<file path="src/rtl/coproc_pkg.sv">
// Shared definitions for the coprocessor host-side issuer: op encodings,
// the idle instruction word, payload/key length tables and the issuer FSM
// state encoding.
package coproc_pkg;

   localparam logic [1:0] OP_READ  = 2'd0;
   localparam logic [1:0] OP_WDATA = 2'd1;
   localparam logic [1:0] OP_WKEY  = 2'd2;
   localparam logic [1:0] OP_NOP   = 2'd3;

   // Op field 3 with everything else zero: the controller ignores it.
   localparam logic [31:0] IDLE_WORD = 32'hC000_0000;

   typedef enum logic [2:0] {
      ST_IDLE,
      ST_HDR,
      ST_GAP,
      ST_DATA,
      ST_WAIT,
      ST_RSP
   } state_t;

   // Number of payload words the controller expects for a write-data slot.
   function automatic logic [5:0] data_words(input logic [3:0] sel);
      logic [5:0] n;
      case (sel)
         4'd0, 4'd1, 4'd2, 4'd8, 4'd9: n = 6'd4;
         4'd5, 4'd6:                   n = 6'd8;
         4'd12, 4'd13, 4'd14:          n = 6'd5;
         4'd4:                         n = 6'd14;
         4'd7:                         n = 6'd2;
         default:                      n = 6'd1;
      endcase
      return n;
   endfunction

   // Number of cycles the controller spends loading a key slot.
   function automatic logic [5:0] key_words(input logic [3:0] sel);
      logic [5:0] n;
      case (sel)
         4'd0, 4'd1:       n = 6'd4;
         4'd2:             n = 6'd5;
         4'd3, 4'd4, 4'd5: n = 6'd32;
         default:          n = 6'd1;
      endcase
      return n;
   endfunction

endpackage

</file>
<file path="src/rtl/rd_capture.sv">
// Read-path capture buffer: eight 32-bit words, each written by index.
// words_next shows the buffer contents including a write landing this
// cycle, so the issuer can publish the full response on the same edge that
// captures the final word.
module rd_capture (
   input  logic         clock,
   input  logic         clear,
   input  logic         wr_en,
   input  logic [2:0]   wr_idx,
   input  logic [31:0]  wr_data,
   output logic [255:0] words_next
);

   logic [31:0] mem [8];

   // Merge the pending write over the stored words.
   always_comb begin
      words_next = '0;
      for (int i = 0; i < 8; i++) begin
         if (wr_en && (wr_idx == 3'(i)))
            words_next[32*i +: 32] = wr_data;
         else
            words_next[32*i +: 32] = mem[i];
      end
   end

   // Store the merged view; clear empties the buffer.
   always_ff @(posedge clock) begin
      if (clear) begin
         for (int i = 0; i < 8; i++) mem[i] <= '0;
      end else begin
         for (int i = 0; i < 8; i++) mem[i] <= words_next[32*i +: 32];
      end
   end

endmodule

</file>
<file path="src/rtl/instruct_issuer.sv">
// Host-side issuer for the coprocessor instruction-word port. Accepts one
// read / write-data / write-key request, emits header + gap + payload on
// instruct, waits out the controller's latency, captures read words and
// pulses rsp_valid on completion.
//
// Optional feature macro: ISSUER_ERR_EN adds the rsp_err port; op 3 and
// write-key with sel > 5 then complete with rsp_err set.
//
// Handshake: a request transfers on a rising edge where req_valid and
// req_ready are both high; request fields are registered then, and the
// inputs are ignored until req_ready returns high (one cycle after the
// rsp_valid pulse). HDR_GAP must be at least 1.
module instruct_issuer
   import coproc_pkg::*;
#(
   parameter int HDR_GAP  = 2,
   parameter int RD_LAT   = 1,
   parameter int RD_WORDS = 8
) (
   input  logic         clock,
   input  logic         reset,
   input  logic         req_valid,
   output logic         req_ready,
   input  logic [1:0]   req_op,
   input  logic [3:0]   req_sel,
   input  logic [255:0] req_data,
   output logic [31:0]  instruct,
   input  logic [31:0]  out_word,
   output logic         rsp_valid,
   output logic [255:0] rsp_data,
`ifdef ISSUER_ERR_EN
   output logic         rsp_err,
`endif
   output logic         busy
);

   localparam logic [5:0] GAP_LAST  = 6'(HDR_GAP - 1);
   localparam logic [5:0] RD_LAT6   = 6'(RD_LAT);
   localparam logic [5:0] RD_WORDS6 = 6'(RD_WORDS);
   localparam logic [5:0] RD_WAIT   = 6'(RD_LAT + RD_WORDS);

   state_t         state;
   logic [1:0]     op_r;
   logic [255:0]   data_r;
   logic [5:0]     pay_cnt;
   logic [5:0]     pay_len;
   logic [5:0]     wait_cnt;
   logic [5:0]     wait_last;
`ifdef ISSUER_ERR_EN
   logic           key_err_r;
`endif

   logic           cap_en;
   logic [5:0]     cap_off;
   logic [2:0]     cap_idx;
   logic [255:0]   cap_words;

   // Payload word k: request data for the first eight words, zero beyond.
   function automatic logic [31:0] payload_word(input logic [255:0] data,
                                                input logic [5:0] k);
      logic [31:0] w;
      if (k < 6'd8) w = data[32*k[2:0] +: 32];
      else          w = '0;
      return w;
   endfunction

   // Read capture window: WAIT cycles RD_LAT .. RD_LAT+RD_WORDS-1.
   always_comb begin
      cap_off = wait_cnt - RD_LAT6;
      cap_en  = (state == ST_WAIT) && (op_r == OP_READ) &&
                (wait_cnt >= RD_LAT6) && (cap_off < RD_WORDS6);
      cap_idx = cap_off[2:0];
   end

   rd_capture u_rd_capture (
      .clock      (clock),
      .clear      (reset),
      .wr_en      (cap_en),
      .wr_idx     (cap_idx),
      .wr_data    (out_word),
      .words_next (cap_words)
   );

   // Issuer FSM with all outputs registered.
   always_ff @(posedge clock) begin
      if (reset) begin
         state     <= ST_IDLE;
         instruct  <= IDLE_WORD;
         rsp_valid <= 1'b0;
         rsp_data  <= '0;
         req_ready <= 1'b1;
         busy      <= 1'b0;
         op_r      <= OP_READ;
         data_r    <= '0;
         pay_cnt   <= '0;
         pay_len   <= '0;
         wait_cnt  <= '0;
         wait_last <= '0;
`ifdef ISSUER_ERR_EN
         rsp_err   <= 1'b0;
         key_err_r <= 1'b0;
`endif
      end else begin
         case (state)
            ST_IDLE: begin
               if (req_valid && req_ready) begin
                  op_r      <= req_op;
                  data_r    <= req_data;
                  req_ready <= 1'b0;
                  busy      <= 1'b1;
                  pay_cnt   <= '0;
                  wait_cnt  <= '0;
                  pay_len   <= data_words(req_sel);
                  case (req_op)
                     OP_READ:  wait_last <= RD_WAIT - 6'd1;
                     OP_WDATA: wait_last <= 6'd1;
                     default:  wait_last <= key_words(req_sel);
                  endcase
`ifdef ISSUER_ERR_EN
                  key_err_r <= (req_op == OP_WKEY) && (req_sel > 4'd5);
`endif
                  if (req_op == OP_NOP) begin
                     // Nothing goes to the controller; complete at once.
                     state     <= ST_RSP;
                     rsp_valid <= 1'b1;
`ifdef ISSUER_ERR_EN
                     rsp_err   <= 1'b1;
`endif
                  end else begin
                     state    <= ST_HDR;
                     instruct <= {req_op, 26'b0, req_sel};
                  end
               end
            end

            ST_HDR: begin
               instruct <= IDLE_WORD;
               wait_cnt <= '0;
`ifdef ISSUER_ERR_EN
               if (key_err_r) begin
                  // Invalid key slot: header has gone out, report error.
                  state     <= ST_RSP;
                  rsp_valid <= 1'b1;
                  rsp_err   <= 1'b1;
               end else begin
                  state <= ST_GAP;
               end
`else
               state <= ST_GAP;
`endif
            end

            ST_GAP: begin
               if (wait_cnt == GAP_LAST) begin
                  wait_cnt <= '0;
                  if (op_r == OP_WDATA) begin
                     state    <= ST_DATA;
                     instruct <= payload_word(data_r, 6'd0);
                     pay_cnt  <= 6'd1;
                  end else begin
                     state <= ST_WAIT;
                  end
               end else begin
                  wait_cnt <= wait_cnt + 6'd1;
               end
            end

            ST_DATA: begin
               if (pay_cnt == pay_len) begin
                  state    <= ST_WAIT;
                  instruct <= IDLE_WORD;
                  wait_cnt <= '0;
               end else begin
                  instruct <= payload_word(data_r, pay_cnt);
                  pay_cnt  <= pay_cnt + 6'd1;
               end
            end

            ST_WAIT: begin
               if (wait_cnt == wait_last) begin
                  state     <= ST_RSP;
                  rsp_valid <= 1'b1;
                  if (op_r == OP_READ) rsp_data <= cap_words;
               end else begin
                  wait_cnt <= wait_cnt + 6'd1;
               end
            end

            ST_RSP: begin
               state     <= ST_IDLE;
               rsp_valid <= 1'b0;
               req_ready <= 1'b1;
               busy      <= 1'b0;
`ifdef ISSUER_ERR_EN
               rsp_err   <= 1'b0;
`endif
            end

            default: begin
               state     <= ST_IDLE;
               instruct  <= IDLE_WORD;
               rsp_valid <= 1'b0;
               req_ready <= 1'b1;
               busy      <= 1'b0;
            end
         endcase
      end
   end

endmodule

</file>
<file path="config.mk">
export PLATFORM = ihp-sg13g2
export DESIGN_NAME = instruct_issuer
export DESIGN_NICKNAME = d
export VERILOG_FILES = /design/src/rtl/coproc_pkg.sv /design/src/rtl/rd_capture.sv /design/src/rtl/instruct_issuer.sv
export SDC_FILE = /design/constraint.sdc
export NUM_CORES = 2
export LEC_CHECK = 0
export ABC_CLOCK_PERIOD_IN_PS = 2320
export BUFFER_PORTS_ARGS = -buffer_cell sg13g2_buf_1
export CORE_UTILIZATION = 25
export DETAILED_ROUTE_END_ITERATION = 10
export MAX_ROUTING_LAYER = Metal4
export SLEW_MARGIN = 20
export SYNTH_ARGS = -nofsm -noshare
export SYNTH_HDL_FRONTEND = slang
export SYNTH_HIERARCHICAL = 1
export SYNTH_SLANG_ARGS = --single-unit
export TNS_END_PERCENT = 50
</file>
<file path="constraint.sdc">
create_clock -name clock -period 2.32 [get_ports clock]
set_input_delay 0.464 -clock clock [delete_from_list [all_inputs] [get_ports clock]]
set_output_delay 0.464 -clock clock [all_outputs]
set_load 0.005 [all_outputs]
</file>
==> results_dict.tcl <==
set metrics [dict create \
    synth_cells 3947 \
    globalRouteOverflowTotal 0 \
    post-route-util_pct 30.1 \
    cts_hold_buf 0 \
    first_global_vias 34700 \
    routed_wl_mm 200 \
    clockBufferDepth 3 \
    synth.avg_cell_area_um2 19.9 \
    drtPass1Iterations 5 \
    place_area_mm2 0.0875 \
    critPathSlowestCell "dfrbpq_1" \
    design.die.area_mm2 0.354 \
    drive_above_1_share_pct 13.7 \
    grt_pass1_wl_mm 285 \
    cts_tree "done" \
    end_kind "flop" \
    finClkSkew_ns 0.0190 \
    syn_to_final_growth_pct 19.1 \
    io_buffers 587 \
    synth_top_area_share_pct 51.7 \
    synth_cell_types 39 \
    clk_pin_slew_ns 0.03 \
    finalSetupViolations 0 \
    wire_per_inst_um 35.3 \
    grt_max_degree 17 \
    ys_ff_latch 828 \
    hp-class "primary input to flop" \
    drtIter0Drc 1200 \
    fp-row-count 147 \
    period_needed_ns 2.11 \
    fin_ws_ns 0.212 \
    worstMarginPinSlew_ns 0.566 \
    netlist_top_cells_area "dfrbpq_1 (52%), mux2_1 (12%), nand2_1 (7.8%)" \
    gp_congestion 0.706 \
    vias 31400 \
    required_ns 2.57 \
    synth_area_leader_cell "dfrbpq_1" \
    final-hold-violation-count 0 \
    outcome "finished, violations left" \
    hpwl_mm 164 \
    drv_cap 0 \
    fin_area_mm2 0.0935 \
    ys_warn_count 12 \
    crit_fanout 8 \
    rsz0062_at_grt "no" \
    die_w_um 595 \
    worstSetupStartpointType "flop" \
    drv_slew 0 \
    num_io_pins 588 \
    core-area_mm2 0.311 \
    fmax_mhz 474 \
    p_leak_uw 14.1 \
    clk_latency_ns 0.38 \
    path_cells "inv_8 > nand2_2 > or4_1 > nor4_2 > buf_1 > nor2b_2 > nand2_1 > buf_2 > buf_1 > buf_1 > mux2_1" \
    vdd_drop_max_mv 10.1 \
    failed_checks "fanout limit" \
    start_util_pct 25.2 \
    die_h_um 595 \
    stdcell_count 5661 \
    dp_cells 5526 \
    track_usage_pct 9.80 \
    nWellTaps 0 \
    ys.flop_type "dfrbpq_1" \
    crit_arrival_ns 2.36 \
    antenna_found_initial 3 \
    power_density_mw_per_mm2 433 \
    slowest_delay_ns 0.25 \
    relSlewSlack_pct 77.4 \
    setup-tns-final_ns 0 \
    critPathKind "flop to flop" \
    ant_nets 0 \
    fin_nets 5947 \
    cts_sinks 828 \
    vias_per_cell 5.54 \
    syn-cell-area_mm2 0.0785 \
    drv_fanout 1 \
    pre_cts_ws_ns -0.0564 \
    min_period_over_period_pct 90.9 \
    cts_buffers 121 \
    seq_area_frac_synth_pct 51.7 \
    cts-root-buf "buf_16" \
    drc 0 \
    h-tree-depth 4 \
    critPathMostFrequentCell "buf_1" \
]
[cell usage after synthesis, types with 35 or more instances]
cell / instances
a21oi_1: 307
a21oi_2: 268
a22oi_1: 35
buf_1: 167
buf_16: 36
buf_2: 66
buf_8: 97
dfrbpq_1: 828
mux2_1: 513
mux4_1: 64
nand2_1: 842
nand2_2: 204
nor2b_1: 296
o21ai_1: 55
[final timing paths]
path,startpoint,end,slack [ns],cells past startpoint
worst max register to register,state[1],u_rd_capture/mem[0][41],0.21,11
worst max-delay path,state[1],u_rd_capture/mem[0][41],0.21,11
worst min-delay path,req_data[54],data_r[54],0.26,3
worst min register to register,rsp_data[5],rsp_data[5],0.29,2
[worst max-delay path, delay by kind of cell (launching register included)]
family,cells,cell delay (ns)
simple gates,5,0.81
buf+inv,5,0.78
flops,1,0.25
mux,1,0.15
[repair_timing]
action | in CTS | in global routing
endpoints found under the setup margin | 8 | 15
pin swaps | 0 | 1
hold endpoints to repair | 0 | 0
setup buffers | 0 | 1
gates resized for setup | 1 | 0
[registers in the layout, summed over array words and instances (netlist names)]
signal and cells:
wait_cnt 6, busy 1, rsp_valid 1, rsp_data 256, pay_cnt 6, instruct 32
op_r 2, state 3, req_ready 1, u_rd_capture/mem 256, data_r 256, wait_last 4
pay_len 4
[placed cells by master (no fill, tap or decap), types with 8 or more instances in the layout]
cell / n
a21oi_1: 307
buf_16: 133
mux2_1: 513
buf_4: 33
mux4_1: 64
and2_1: 8
buf_8: 22
tiehi: 828
nor3_1: 18
nand2_1: 842
nor2b_1: 296
inv_1: 11
nor2_1: 31
buf_1: 999
nand2_2: 204
o21ai_1: 55
nand3_1: 13
buf_2: 92
a22oi_1: 35
a21oi_2: 268
dfrbpq_1: 828
[routing by layer]
layer   global-route usage [%]  vias to the layer above  wire length (um)
Metal4                  0.0324                        0              2160
Metal3                    13.6                      316            105000
Metal5                       -                        -                 0
Metal2                    14.9                    14500             93200
Metal1                       -                    16600                 -
[stage by stage]
step           total power [uW]  hold slack (ns)
4_1_cts                   40500           0.0888
5_1_grt                   41700           0.0971
3_3_place_gp              27800            0.285
3_5_place_dp              28000            0.291
6_report                  40500            0.255
2_1_floorplan             26500            0.277
[layout make-up]
cell class                      instances  area (um^2)
Inverter                               11         78.0
Sequential cell                       828        40600
Timing Repair Buffer                 1150         9260
Clock inverter                          3         18.1
Antenna cell                            2         10.9
Multi-Input combinational cell       2710        31700
Fill cell                           20200       218000
Tie cell                              828         6010
Clock buffer                          129         5850
[kinds of logic (layout without fill, tap and decap cells)]
group	count (synthesis)	after routing	synth area share (%)
and+or+nand+nor	1443	1443	15.3
DFF	828	828	51.7
AOI/OAI and AO/OA	674	674	9.78
muxes	581	581	15.1
buffers and inverters	407	1293	7.96
xor gates and xnor gates	12	12	0.222
other	2	830	0.0185
[report_power, final]
group / switching, uW / internal, uW
Sequential: 499 / 21100
Clock: 4500 / 8070
Combinational: 3930 / 2310
Total: 8920 / 31500
(Power assumes the default switching activity.)
